[src/rtl/cpu_pkg.sv]
// -----------------------------------------------------------------------------
// cpu_pkg: shared definitions for the stepping CPU.
//   - opcode constants decoded by cpu_alu
//   - state_e: the four-state instruction sequencer encoding
//   - instr_t / ROM_TABLE / rom_read: 16-entry instruction ROM, {opcode, A, B}
// -----------------------------------------------------------------------------
package cpu_pkg;

   localparam logic [7:0] OP_ADD = 8'h00;
   localparam logic [7:0] OP_SUB = 8'h01;
   localparam logic [7:0] OP_AND = 8'h02;
   localparam logic [7:0] OP_OR  = 8'h03;
   localparam logic [7:0] OP_XOR = 8'h04;
   localparam logic [7:0] OP_NOT = 8'h05;
   localparam logic [7:0] OP_SHL = 8'h06;
   localparam logic [7:0] OP_SHR = 8'h07;
   localparam logic [7:0] OP_NOP = 8'hFF;

   typedef enum logic [1:0] {
      S_IDLE,
      S_FETCH,
      S_EXEC,
      S_DONE
   } state_e;

   typedef struct packed {
      logic [7:0] opcode;
      logic [7:0] a;
      logic [7:0] b;
   } instr_t;

   localparam logic [23:0] ROM_TABLE [16] = '{
      {OP_ADD, 8'h05, 8'h03},
      {OP_ADD, 8'hFF, 8'h01},
      {OP_SUB, 8'h03, 8'h05},
      {OP_AND, 8'hF0, 8'h3C},
      {OP_OR,  8'h0F, 8'h30},
      {OP_XOR, 8'hAA, 8'hFF},
      {OP_NOT, 8'h55, 8'h00},
      {OP_SHL, 8'h81, 8'h00},
      {OP_SHR, 8'h80, 8'h00},
      {OP_NOP, 8'h00, 8'h00},
      {OP_NOP, 8'h00, 8'h00},
      {OP_NOP, 8'h00, 8'h00},
      {OP_NOP, 8'h00, 8'h00},
      {OP_NOP, 8'h00, 8'h00},
      {OP_NOP, 8'h00, 8'h00},
      {OP_NOP, 8'h00, 8'h00}
   };

   function automatic instr_t rom_read(input logic [3:0] idx);
      return instr_t'(ROM_TABLE[idx]);
   endfunction

endpackage

[src/rtl/cpu_alu.sv]
// -----------------------------------------------------------------------------
// cpu_alu: purely combinational 8-bit ALU, all arithmetic wraps modulo 256.
// Ports:
//   opcode  in  8  operation select (cpu_pkg OP_* constants)
//   a, b    in  8  signed operands
//   result  out 8  signed result, 0 for undefined opcodes
//   carry   out 1  ADD bit 8, SHL A[7], SHR A[0]; else 0
//   borrow  out 1  SUB unsigned A<B; else 0
// -----------------------------------------------------------------------------
module cpu_alu
   import cpu_pkg::*;
(
   input  logic        [7:0] opcode,
   input  logic signed [7:0] a,
   input  logic signed [7:0] b,
   output logic signed [7:0] result,
   output logic              carry,
   output logic              borrow
);

   always_comb begin
      // NOTE: every output gets a default before the case so no path leaves
      // a value unassigned, which would otherwise infer a latch.
      result = '0;
      carry  = 1'b0;
      borrow = 1'b0;
      case (opcode)
         OP_ADD: {carry, result} = {1'b0, a} + {1'b0, b};
         OP_SUB: begin
            result = a - b;
            borrow = $unsigned(a) < $unsigned(b);
         end
         OP_AND: result = a & b;
         OP_OR:  result = a | b;
         OP_XOR: result = a ^ b;
         OP_NOT: result = ~a;
         OP_SHL: begin
            result = {a[6:0], 1'b0};
            carry  = a[7];
         end
         OP_SHR: begin
            result = a >>> 1;  // a is signed, so the sign bit is replicated
            carry  = a[0];
         end
         default: ;
      endcase
   end

endmodule

[src/rtl/cpu.sv]
// -----------------------------------------------------------------------------
// cpu: single-step CPU. Each rising edge of next_out (seen while idle) runs
// one ROM instruction through IDLE -> FETCH -> EXEC -> DONE -> IDLE.
// Ports:
//   clk             in   1  clock, rising edge
//   rst             in   1  synchronous active-high reset
//   next_out        in   1  step request (rising edge)
//   opcode          out  8  opcode of current/last instruction
//   operand_A_out   out  8  signed operand A
//   operand_B_out   out  8  signed operand B
//   result_out_cpu  out  8  signed ALU result
//   carry_out_cpu   out  1  ALU carry flag
//   borrow_out_cpu  out  1  ALU borrow flag
//   result_ready    out  1  one-cycle pulse while in DONE
//   data_out        out  1  result outputs hold a completed result
//   pc_out          out  8  index of the next instruction
// -----------------------------------------------------------------------------
module cpu
   import cpu_pkg::*;
(
   input  logic              clk,
   input  logic              rst,
   input  logic              next_out,
   output logic        [7:0] opcode,
   output logic signed [7:0] operand_A_out,
   output logic signed [7:0] operand_B_out,
   output logic signed [7:0] result_out_cpu,
   output logic              carry_out_cpu,
   output logic              borrow_out_cpu,
   output logic              result_ready,
   output logic              data_out,
   output logic        [7:0] pc_out
);

   state_e             state_q, state_d;
   logic               next_q;
   logic        [7:0]  pc_q;
   logic        [7:0]  opcode_q;
   logic signed [7:0]  a_q, b_q;
   logic signed [7:0]  result_q;
   logic               carry_q, borrow_q;
   logic               data_q;
   logic               request;
   instr_t             instr;
   logic signed [7:0]  alu_result;
   logic               alu_carry, alu_borrow;

   // Rising edge of next_out; only acted on in IDLE by the FSM below.
   assign request = next_out & ~next_q;
   assign instr   = rom_read(pc_q[3:0]);

   cpu_alu u_alu (
      .opcode (opcode_q),
      .a      (a_q),
      .b      (b_q),
      .result (alu_result),
      .carry  (alu_carry),
      .borrow (alu_borrow)
   );

   always_ff @(posedge clk) begin
      // NOTE: sequential state uses non-blocking assignments so every register
      // samples pre-edge values regardless of statement order.
      if (rst) begin
         state_q  <= S_IDLE;
         next_q   <= 1'b0;
         pc_q     <= '0;
         opcode_q <= '0;
         a_q      <= '0;
         b_q      <= '0;
         result_q <= '0;
         carry_q  <= 1'b0;
         borrow_q <= 1'b0;
         data_q   <= 1'b0;
      end else begin
         state_q <= state_d;
         next_q  <= next_out;
         case (state_q)
            S_FETCH: begin
               opcode_q <= instr.opcode;
               a_q      <= instr.a;
               b_q      <= instr.b;
               data_q   <= 1'b0;
            end
            S_EXEC: begin
               result_q <= alu_result;
               carry_q  <= alu_carry;
               borrow_q <= alu_borrow;
               // Set here so data_out is already high during DONE.
               data_q   <= 1'b1;
            end
            S_DONE:  pc_q <= pc_q + 8'd1;
            default: ;
         endcase
      end
   end

   always_comb begin
      state_d      = state_q;
      result_ready = 1'b0;
      case (state_q)
         S_IDLE:  if (request) state_d = S_FETCH;
         S_FETCH: state_d = S_EXEC;
         S_EXEC:  state_d = S_DONE;
         S_DONE: begin
            result_ready = 1'b1;
            state_d      = S_IDLE;
         end
         default: state_d = S_IDLE;
      endcase
   end

   assign opcode         = opcode_q;
   assign operand_A_out  = a_q;
   assign operand_B_out  = b_q;
   assign result_out_cpu = result_q;
   assign carry_out_cpu  = carry_q;
   assign borrow_out_cpu = borrow_q;
   assign data_out       = data_q;
   assign pc_out         = pc_q;

endmodule

[config.mk]
export PLATFORM = asap7
export DESIGN_NAME = cpu
export DESIGN_NICKNAME = d
export VERILOG_FILES = /design/src/rtl/cpu_pkg.sv /design/src/rtl/cpu_alu.sv /design/src/rtl/cpu.sv
export SDC_FILE = /design/constraint.sdc
export NUM_CORES = 1
export LEC_CHECK = 0
export BUFFER_PORTS_ARGS = -buffer_cell BUFx2_ASAP7_75t_R
export CAP_MARGIN = 20
export CORE_ASPECT_RATIO = 0.5
export CORE_MARGIN = 1
export CORE_UTILIZATION = 40
export CORNER = BC
export CTS_CLUSTER_DIAMETER = 10
export DETAILED_ROUTE_END_ITERATION = 8
export GPL_TIMING_DRIVEN = 1
export PLACE_DENSITY_LB_ADDON = 0.15
export SLEW_MARGIN = 20
export SYNTH_ARGS = -nofsm -noshare
export SYNTH_HDL_FRONTEND = slang
export SYNTH_SLANG_ARGS = --single-unit
[constraint.sdc]
# times in ps, capacitances in fF
create_clock -name clk -period 380 [get_ports clk]
set_input_delay 19 -clock clk [delete_from_list [all_inputs] [get_ports clk]]
set_output_delay 19 -clock clk [all_outputs]
set_load 0.5 [all_outputs]
# [Word level (Yosys, flattened, before mapping)]
# Memories as Yosys holds them, arrays and structs flattened. A register that Yosys moved wholly into a read port is not among the register bits.
# Index checks and enable logic that the tools add are counted.
[op_classes] reduce_logical=3 mux=7 bitwise=7 addsub=3 eq_ne=11 n_lt_le_gt_ge=1
[op_table] operator="$pmux W8 S8" n=1
[op_table] operator="$eq A8 B3 Y1 const B" n=4
[op_table] operator="$eq A8 B2 Y1 const B" n=2
[op_table] operator="$add A8 B8 Y9" n=1
[op_table] operator="$add A8 B1 Y8 const B" n=1
[op_table] operator="$and A8 B8 Y8" n=1
[op_table] operator="$eq A8 B1 Y1 const B" n=1
[op_table] operator="$logic_not A8 Y1" n=1
[op_table] operator="$lt A8 B8 Y1" n=1
[op_table] operator="$not A8 Y8" n=1
[op_table] operator="$or A8 B8 Y8" n=1
[op_table] operator="$pmux W2 S4" n=1
[op_table] operator="$sub A8 B8 Y8" n=1
[op_table] operator="$xor A8 B8 Y8" n=1
[op_table] operator="$not A4 Y5" n=1
[op_table] operator="$eq A2 B2 Y1 const B" n=2
[op_table] operator="$pmux W1 S3" n=1
[op_table] operator="$eq A2 B1 Y1 const B" n=1
[op_table] operator="$logic_not A2 Y1" n=1
[op_table] operator="$mux W1" n=2
[op_table] operator="$mux W2" n=1
[op_table] operator="$ne A2 B2 Y1 const B" n=1
[op_table] operator="$pmux W1 S2" n=1
[op_table] operator="$reduce_bool A2 Y1" n=1
[op_table] operator="2 further kinds" n=2
[totals] wordCells=40 n_memories=1 reg_bits=22 out_inout_bits=44 inputBits=3 mem_bits_ro=384
[mem_list] memory="(no name shown)" depth=16 word_bits=24 read_ports=1 rd_ports_with_merged_regs=1 write_ports=0 line_no="cpu_pkg.sv:52" source="return instr_t'(ROM_TABLE[idx]);"

# [Depth between registers and ports, before layout]
# Gate-level depths: netlist of the first run.
[depth] depth_word=4 ltp_mapped=11 depth_no_buf=10

# [By module]
# A second synthesis of the first run with hierarchy kept.
[unflattened] cells_unflattened=359 hier_area_um2=42.851
[by_module_without_submodules] module="cpu" cells_each=193 seq_area_each_um2=11.372 n_inst=1 area_each_um2=24.480
[by_module_without_submodules] module="cpu_alu" cells_each=166 seq_area_each_um2=0.000 n_inst=1 area_each_um2=18.371

# [Least setup slack after synthesis of the first run]
# No wires, ideal clock.
[synth_timing] path_kind="register to register" start="register b_q[1], in the netlist operand_B_out[1]" end="register result_q[7], in the netlist result_out_cpu[7]" arrival_ps=240.8 t_required_ps=364.9 n_path_buf=0 slack_ps=124.0 stages_incl_launch_ff=11 period_less_slack_ps=256.0 setup_ps=15.1 path_cell_list="DFFHQNx1 -> INVx1 -> FAx1 -> INVx1 -> FAx1 -> MAJx2 -> AO21x1 -> AO22x1 -> XNOR2x2 -> AND2x2 -> OA31x2"
[synth_between] elab_chain_len=2 elab_cells_between_ends=3 cone_classes="add/sub (2); mux (1)"
[synth_rtl] item="start: declaration" line_no="cpu.sv:39" source="logic signed [7:0] a_q, b_q;"
[synth_rtl] item="start signal: assignment" line_no="cpu.sv:82" source="b_q <= instr.b;"
[synth_rtl] item="$sub A8 B8 Y8 or $add A8 B8 Y9 (tied branches)" line_no="cpu_alu.sv:30, cpu_alu.sv:28"
[synth_rtl] item="$pmux W8 S8 *" line_no="cpu_alu.sv:27" source="case (opcode)"
[synth_rtl] item="end signal: assignment" line_no="cpu.sv:86" source="result_q <= alu_result;"
[synth_rtl] item="end: declaration" line_no="cpu.sv:40" source="logic signed [7:0] result_q;"
# Mark *: on every way between the ends. The rest lies on a longest branch, timed or not.
# A chain may end at the register's enable or synchronous reset.

# [Final worst setup path of the first run]
# Ends and elaborated chain as after synthesis.

==> results of run 1 <==
[worst max-delay path, delay by kind of cell, from the launching register on]
family	cells	cell delay (ps)
AOI/OAI and AO/OA	3	52
adders and majority gates	3	81
DFF	1	51
buffers and inverters	2	44
xor gates and xnor gates	1	20
and+or+nand+nor	1	15
[through the flow]
step / std cells / util (%) / total power [mW]
after floorplan: 392 / - / 0.267
after global placement: 455 / 43.5 / 0.280
after detailed placement: 455 / 43.5 / 0.280
after CTS: 464 / 44.4 / 0.387
after global routing: 464 / 44.4 / 0.395
final: 464 / 44.4 / 0.385
[registers in the layout (all words and copies together) (netlist names)]
signal	count
operand_B_out	6
carry_out_cpu	1
result_out_cpu	8
opcode	4
pc_out	8
borrow_out_cpu	1
state_q	2
next_q	1
data_out	1
operand_A_out	7
[layer usage]
metal / GRT usage, % / routed length (um) / up-vias
M4: 3.00 / 103 / 43
M3: 14.5 / 474 / 229
M5: 1.60 / 30 / 0
M7: 0 / 0 / -
M2: 20.3 / 489 / 2020
M1: - / - / 1377
M6: 0 / 0 / 0
[layout make-up]
| type | count | area [um2] |
|---|---|---|
| multi-input combinational | 263 | 29.2 |
| fill | 586 | 61.3 |
| inverter | 52 | 2.39 |
| sequential | 39 | 11.4 |
| timing repair buffer | 49 | 3.59 |
| tap | 54 | 1.57 |
| clock buffer | 6 | 0.744 |
| clock inverter | 1 | 0.102 |
[cell families (layout without fill, tap and decap cells)]
logic type / after synthesis / count (layout) / share of synthesized area (%)
AO/OA/AOI/OAI: 114 / 114 / 29.7
XOR/XNOR: 20 / 20 / 7.01
adder cells (fa/ha/maj): 12 / 12 / 3.90
buffers and inverters: 90 / 108 / 11.8
flip-flops: 39 / 39 / 24.7
AND/OR/NAND/NOR: 117 / 117 / 22.9
[cell usage in the layout, fill, tap and decap left out, drive strengths merged, types with 2 or more instances in the layout]
cell type	instances
BUF	55
INV	53
DFFHQN	39
NAND2	30
OR3	22
AO21	21
OA21	21
AND3	17
AND2	17
OA211	13
OAI21	12
XNOR2	12
NOR2	10
MAJ	9
AOI21	9
AO32	9
XOR2	8
OR2	8
AO221	8
AND4	7
OR4	5
AOI211	4
AO22	4
AOI221	3
OA22	3
FA	3
OAI22	2
[worst max-delay path by stage]
| stage | startpoint | endpoint | slack (ps) | depth (start not counted) |
|---|---|---|---|---|
| detailed placement | operand_A_out[0] | result_out_cpu[7] | 107 | 10 |
| finish | operand_B_out[1] | result_out_cpu[7] | 107 | 10 |
| global placement | operand_A_out[0] | result_out_cpu[7] | 111 | 10 |
| floorplan | operand_B_out[1] | result_out_cpu[7] | 124 | 10 |
| global route | operand_B_out[1] | result_out_cpu[7] | 100 | 10 |
| CTS | operand_A_out[0] | result_out_cpu[7] | 109 | 10 |
[power by group through the flow]
stage,registers [mW],logic (mW),clock network [mW]
2_1_floorplan,0.177,0.0903,0
5_1_grt,0.182,0.0976,0.116
3_3_place_gp,0.187,0.0932,0
4_1_cts,0.181,0.0936,0.112
6_report,0.181,0.0938,0.111
3_5_place_dp,0.187,0.0929,0
==> run metrics, run 1 <==
top cells by count, synth=INVx1 (45), DFFHQNx1 (39), BUFx2 (31); # setup viols final=0; # hold bufs at CTS=2; maximum clock frequency=roughly 3700 MHz; Longest Clk Path Bufs=2; status=finished, final reports clean; Synth async-reset ratio=0%; DR iter-0 viols=73; Total Nets Final=416; Clock transition at path regs=20 ps; CP Class=reg2reg; first-pass iteration count of the detailed router=4; leakage power=33.1 nW; final wirelength=1.10 mm; Slew Limit Fails=0; minimum clock period=273 ps; hold endpoint=borrow_out_cpu; worst slack, placed=107 ps; Core Region=110 um2; post-route cell area=48.9 um2; CTS Buf Count=5; origin of the critical flop-to-flop path=operand_B_out[1]; Cell variety after synth=40; H-tree depth=2; number of vias per cell=7.91; number of remaining DRC errors=0; share of the yosys chip area belonging to registers=roughly 25%; Diodes inserted=0; die footprint=approximately 160 um2; clk root buf=BUFx4; Slew headroom=63.0%; CP Launch Type=register; sequential share of power=46.9%; port bufs=46; count leader, synth=INVx1; Reg2Reg Setup Slack=107 ps; Area Overhead vs Synth=6.44%; Crit path arrival time=309 ps; R2R depth=10; Synth Flop Type=DFFHQNx1; Crit path required time=416 ps; post-route setup TNS=0 ps; Synth Cell Area=46.0 um2; first-pass GRT wire length=1.69 mm; share of cells above drive strength 1=about two fifths; crit-path cells=INVx1 -> FAx1 -> INVx1 -> FAx1 -> MAJx2 -> AO21x1 -> AO22x1 -> XNOR2x2 -> AND2x2 -> OA31x2; placed cell areas=48.0 um2; Initial Util=41.7%; post-cts gate resize count=0; pwr dens=a little under 8000 nW/um2; Post-DRT Antenna Nets=0; post-synth top area share=between 20% and 30%; Syn. warnings=1; largest net degree at the start of global routing=22; Clk pwr share=around 29%; Mapped Cells=392; Slowest-stage cell, CP=DFFHQNx1; FP Rows=27; crit share post-route=71.8%; NetSw=approximately 120 uW; Peak VDD IR=0.00183 V; Mapped Nets=398; synth top area cells=DFFHQNx1 (25%), NAND2x1 (5.7%), BUFx2 (4.9%); DP Wirelength=between 800 and 900 um; final worst slack=107 ps; GRT Util Overall=8.14%; routed wire length per instance=about 2.4 um; unrepaired setup endpoints after global routing=false; hold slack=slightly below 6 ps; Avg Synthesized Cell Area=0.117 um2; CP endpoint kind=register; Maximum Capacitance Violations=0; post-synth top area cell=DFFHQNx1; placer congestion estimate=0.566; Worst Hold Class=in2reg; Worst-Margin Slew=about 120 ps; R2R Path End=result_out_cpu[7]; hold path cells=2; Critical Path Max Stage Delay=51 ps; final clock skew=2.71 ps; Worst Hold Launch=rst; Die X=17.2 um; latest clock arrival within the worst-skew pair=between 40 and 50 ps; CTS tree=built; Die H=9.58 um; logic gate share of total power=24.3%; crit path max fanout=6; CTS sink cnt=39; hold violation total from the final report=0; post-CTS setup buffers=0; grt ovf=0; Ports=47; vias=approximately 3700; internal power=264 uW; flops & latches, synth=39; sw frac=about a third; vias in the first global route=3169
No activity file was read; power rests on OpenSTA's default activity.
==> run 2, diff against run 1 <==
Clock period 380 ps to 250 ps, I/O delays scaled along.
==> run 2 against run 1 <==
  * Cell area rose by 6.0%
  * Wire length rose by 1.4%
  * Worst hold slack got worse by 1.9 ps
  * Global-route usage rose by 0.16 points
==> run metrics, run 2 (synthesized netlist as in run 1, its figures left out) <==
status=finished, final reports clean; hold path cells=4; logic gate share of total power=25.8%; FP Rows=27; final clock skew=3.20 ps; commonest non-fill, non-tap cell in the layout=BUFx2; unrepaired setup endpoints after global routing=false; vias=3758; Slew headroom=74.3%; Crit path required time=286 ps; CP endpoint kind=register; crit-path most repeated cell=FAx1; hold endpoint=state_q[0]; CTS sink cnt=39; first-pass iteration count of the detailed router=4; NetSw=189 uW; Tot Pwr=634 uW; share of cells above drive strength 1=42.8%; Worst-Margin Slew=approximately 82 ps; pwr dens=12200 nW/um2; Core Region=110 um2; crit path max fanout=5; CTS Buf Count=5; DP Wirelength=847 um; Die H=9.58 um; final worst slack=12.6 ps; Crit path arrival time=273 ps; R2R Path End=result_out_cpu[7]; largest net degree at the start of global routing=21; placer congestion estimate=0.603; port bufs=between 40 and 50; Diodes inserted=0; Area Overhead vs Synth=12.9%; Maximum Capacitance Violations=0; Peak VDD IR=roughly 0.0043 V; Longest Clk Path Bufs=2; Ports=47; grt ovf=0; H-tree depth=2; number of remaining DRC errors=0; commonest non-fill, non-tap cells in the layout=BUFx2 (49), INVx1 (44), DFFHQNx1 (39); clk root buf=BUFx4; # setup viols final=0; crit share post-route=94.9%; vias in the first global route=3372; final wirelength=1.11 mm; internal power=445 uW; Initial Util=41.7%; maximum clock frequency=4210 MHz; origin of the critical flop-to-flop path=operand_A_out[1]; Slowest-stage cell, CP=DFFHQNx1; sw frac=between 20 and 30%; M4 wire len=114 um; CTS tree=built; hold violation total from the final report=0; hold slack=3.89 ps; DR iter-0 viols=between 90 and 100; routed wire length per instance=2.26 um; M2 Wirelength=a little under 500 um; GRT Util Overall=8.30%; Reg2Reg Setup Slack=13 ps; Reg area=11.4 um2; Fillers=590; Worst Hold Class=in2reg; die footprint=roughly 160 um2; Worst Hold Launch=next_out; Clk pwr share=32.6%; crit-path cells=INVx3 -> FAx1 -> INVx1 -> FAx1 -> MAJx2 -> AO21x1 -> AO22x1 -> XNOR2x2 -> AND2x2 -> OA31x2; Die X=between 15 and 20 um; Clock transition at path regs=20 ps; Critical Path Max Stage Delay=around 47 ps; CP Class=reg2reg; post-route setup TNS=0 ps; R2R depth=10; number of vias per cell=7.62; M3 WL post-DR=between 400 and 500 um; sequential share of power=41.6%; Total Nets Final=roughly 440; CP Launch Type=register; Post-DRT Antenna Nets=0; first-pass GRT wire length=1.74 mm; Slew Limit Fails=0; worst slack, placed=10.2 ps; leakage power=37.5 nW; minimum clock period=237 ps; latest clock arrival within the worst-skew pair=44 ps; footprint of the multi-input gates=29.2 um2
run 2: area by class of cell:
| cell class | count | share of cell area, % |
|---|---|---|
| inverters | 52 | 4.66 |
| flip-flops and latches | 39 | 21.9 |
| repair buffers | 77 | 11.9 |
| clock buffers | 7 | 2.05 |
| well taps | 54 | 3.03 |
| clock inverters | 1 | 0.197 |
| multi-input cells | 263 | 56.2 |
run 2: worst max-delay path: cells and delay by family (launching register included):
family	cells	cell delay, ps
AOI/OAI and AO/OA	3	48
xor gates and xnor gates	1	21
adders and majority gates	3	73
buffers and inverters	2	25
DFF	1	47
and+or+nand+nor	1	15
run 2: worst max-delay path by stage:
stage | startpoint | slack [ps] | cells after the start | to
finish | operand_A_out[1] | 13 | 10 | result_out_cpu[7]
global route | operand_A_out[1] | 6 | 10 | result_out_cpu[7]
CTS | operand_B_out[0] | 13 | 10 | result_out_cpu[7]
detailed placement | operand_B_out[0] | 10 | 10 | result_out_cpu[7]
global placement | operand_B_out[0] | 12 | 10 | result_out_cpu[7]
floorplan | operand_A_out[1] | -3 | 11 | result_out_cpu[7]
run 2: timing repair:
action | 4_1_cts | 5_1_grt
hold endpoints to repair | 6 | 0
hold buffers | 3 | 0
setup buffers | 0 | 0
gates resized for setup | 0 | 0
run 2: per-stage QoR:
stage | util, % | cells | cell area [um2]
after global placement | 45.8 | 482 | 50.5
after global routing | 47.1 | 493 | 51.9
after floorplan | - | 392 | 46.0
after detailed placement | 45.8 | 482 | 50.5
after CTS | 47.1 | 493 | 51.9
final | 47.1 | 493 | 51.9
run 2: routing by layer:
| metal | vias up | share of wire (%) | global-route usage (%) |
|---|---|---|---|
| M4 | 43 | 10 | 3.05 |
| M7 | - | 0 | 0 |
| M6 | 0 | 0 | 0 |
| M5 | 0 | 2.3 | 1.63 |
| M3 | 239 | 44 | 15.1 |
| M1 | 1433 | - | - |
| M2 | 2043 | 43 | 20.4 |
run 2: power by group through the flow:
stage / clock network, mW / logic, mW / registers (mW)
after global placement: 0 / 0.161 / 0.273
after detailed placement: 0 / 0.162 / 0.274
after floorplan: 0 / 0.137 / 0.269
after global routing: 0.215 / 0.170 / 0.265
final: 0.207 / 0.163 / 0.264
after CTS: 0.208 / 0.163 / 0.264
==> run 3, diff against run 2 <==
Settings changed: ABC_AREA from default to 1.
==> run 3 against run 2 <==
  * Synthesized area barely moved
  * Non-clock buffer count decreased by 15
  * Final cell count increased by 1.0%
  * Clock skew is 0.92 ps lower
  * Maximum frequency rose by 6.5%
  * Synthesized cell count rose by 0.51%
  * First-iteration DRC count decreased by 77%
  * Register-to-register slack better by 14 ps
==> run metrics, run 3 <==
sw frac=a little over a third; Maximum Capacitance Violations=0; CTS tree=built; unrepaired setup endpoints after global routing=false; Ports=47; final clock skew=2.28 ps; Synth async-reset ratio=0%; Mapped Cells=394; count leader, synth=INVx1; Area Overhead vs Synth=11.3%; CTS sink cnt=39; leakage power=33.9 nW; DP Wirelength=833 um; Peak VDD IR=0.00316 V; Avg Synthesized Cell Area=0.117 um2; placed cells=around 490; Crit path arrival time=about 260 ps; Synth Cell Area=46.0 um2; status=finished, final reports clean; largest net degree at the start of global routing=21; final wirelength=~1.0 mm; vias in the first global route=3229; origin of the critical flop-to-flop path=operand_A_out[0]; latest clock arrival within the worst-skew pair=roughly 43 ps; Initial Util=41.7%; Synth Flop Type=DFFHQNx1; final worst slack=27.0 ps; die footprint=164 um2; pwr dens=around 12000 nW/um2; Compound-Gate Fraction of Synth Area=31.0%; port bufs=46; share of the yosys chip area belonging to registers=between 20% and 30%; Slew Limit Fails=0; Clk pwr share=between 20% and 30%; maximum clock frequency=between 4000 and 5000 MHz; DR iter-0 viols=22; post-synth top area share=24.7%; share of cells above drive strength 1=between 20% and 30%; number of remaining DRC errors=0; Simple-Gate Fraction of Synth Area=around 28%; sequential share of power=around 44%; Critical Path Max Stage Delay=46 ps; Core Region=110 um2; post-synth top area cell=DFFHQNx1; crit path max fanout=3; Crit path required time=286 ps; H-tree depth=2; commonest non-fill, non-tap cells in the layout=INVx1 (55), BUFx2 (49), NAND2x1 (43); largest family of logic cells by synthesized area=compound AO/OA/AOI/OAI gates; number of vias per cell=7.01; minimum clock period=around 220 ps; GRT Util Overall=7.81%; crit share post-route=89.2%; NetSw=213 uW; first-pass GRT wire length=approximately 1.6 mm; grt ovf=0; Reg2Reg Setup Slack=27 ps; Worst Hold Class=in2reg; internal power=392 uW; # setup viols final=0; Mapped Nets=400; Syn. warnings=1; placer congestion estimate=0.580; Slew headroom=70.7%; logic gate share of total power=approximately 30%; post-route setup TNS=0 ps; FP Rows=27; CP Class=reg2reg; vias=3492; Longest Clk Path Bufs=2; routed wire length per instance=2.05 um; crit-path cells=NOR2x1 -> FAx1 -> INVx1 -> FAx1 -> INVx1 -> AO21x1 -> AO21x1 -> NAND2x1 -> NOR2x1 -> AOI21x1; hold path cells=4; CP Launch Type=register; R2R depth=10; Post-DRT Antenna Nets=0; Fillers=604; Clock transition at path regs=just under 20 ps; Diodes inserted=0; Post-Layout Cell Count=498; commonest non-fill, non-tap cell in the layout=INVx1; Total Nets Final=449; Die X=17.2 um; CTS Buf Count=5; hold endpoint=next_q; clk root buf=BUFx4; Slowest-stage cell, CP=DFFHQNx1; first-pass iteration count of the detailed router=4; Cell variety after synth=39; worst slack, placed=24.6 ps; Worst Hold Launch=next_out; Die H=9.58 um; hold violation total from the final report=0; adder-cell share of the synthesized area=under 10%; Largest delay share family, worst path=adder cells; CP endpoint kind=register; top cells by count, synth=INVx1 (55), NAND2x1 (43), DFFHQNx1 (39); Crit path buffers/inverters=2; flops & latches, synth=39; synth top area cells=DFFHQNx1 (25%), AOI21x1 (9.1%), NAND2x1 (8.2%); R2R Path End=result_out_cpu[3]; Worst-Margin Slew=93.9 ps; XOR/XNOR Fraction of Synth Area=3.84%
run 3: cell type report:
class                      count  area [um2]  area share [%]
tap                           54        1.57            3.08
inverter                      68        3.19            6.24
clock inverter                 2       0.190           0.370
multi-input combinational    267        29.5            57.7
clock buffer                   6       0.627            1.23
sequential                    39        11.4            22.2
timing repair buffer          62        4.71            9.20
run 3: how the worst max path moves through the flow:
stage	from	endpoint	cells after the start
after global routing	operand_A_out[0]	result_out_cpu[3]	10
after global placement	operand_B_out[1]	result_out_cpu[3]	10
final	operand_A_out[0]	result_out_cpu[3]	10
after detailed placement	operand_B_out[1]	result_out_cpu[3]	10
after CTS	operand_A_out[0]	result_out_cpu[3]	10
after floorplan	operand_A_out[1]	result_out_cpu[3]	10
run 3: worst register-to-register path, stage by stage, from the launching register on:
cell,delay (ps)
DFFHQNx1,46
NOR2x1,17
FAx1,21
INVx1,15
FAx1,29
INVx1,21
AO21x1,20
AO21x1,17
NAND2x1,9
NOR2x1,11
AOI21x1,9
run 3: timing repair:
| action | CTS | global route |
|---|---|---|
| gates resized for setup | 0 | 0 |
| endpoints found under the hold margin | 3 | 0 |
| setup buffers | 0 | 0 |
| hold buffers | 3 | 0 |
run 3: routing by layer:
layer | GRT usage (%) | up-vias | routed length, um
M2 | 19.1 | 1885 | 454
M7 | 0 | - | 0
M4 | 2.28 | 41 | 74
M6 | 0 | 0 | 0
M5 | 1.60 | 0 | 28
M1 | - | 1387 | -
M3 | 14.8 | 179 | 462
run 3: kinds of logic (layout without fill, tap and decap cells):
family	count (synthesis)	after routing
and+or+nand+nor	128	128
DFF	39	39
xor gates and xnor gates	11	11
adders and majority gates	4	4
buffers and inverters	88	138
AOI/OAI and AO/OA	124	124
run 3: power groups by stage:
stage | sequential (mW) | clock, mW | combinational, mW
after global placement | 0.278 | 0 | 0.179
final | 0.269 | 0.157 | 0.180
after floorplan | 0.277 | 0 | 0.146
after detailed placement | 0.278 | 0 | 0.180
after CTS | 0.269 | 0.157 | 0.181
after global routing | 0.269 | 0.164 | 0.189
run 3: per-stage QoR:
stage | hold slack (ps) | total power, mW | instance area [um2] | util, %
finish | 3.84 | 0.605 | 51.2 | 46.4
global route | 3.08 | 0.622 | 51.2 | 46.4
CTS | 2.60 | 0.607 | 51.2 | 46.4
detailed placement | 27.2 | 0.458 | 50.1 | 45.5
global placement | 27.2 | 0.457 | 50.1 | 45.5
floorplan | 15.4 | 0.423 | 46.0 | -
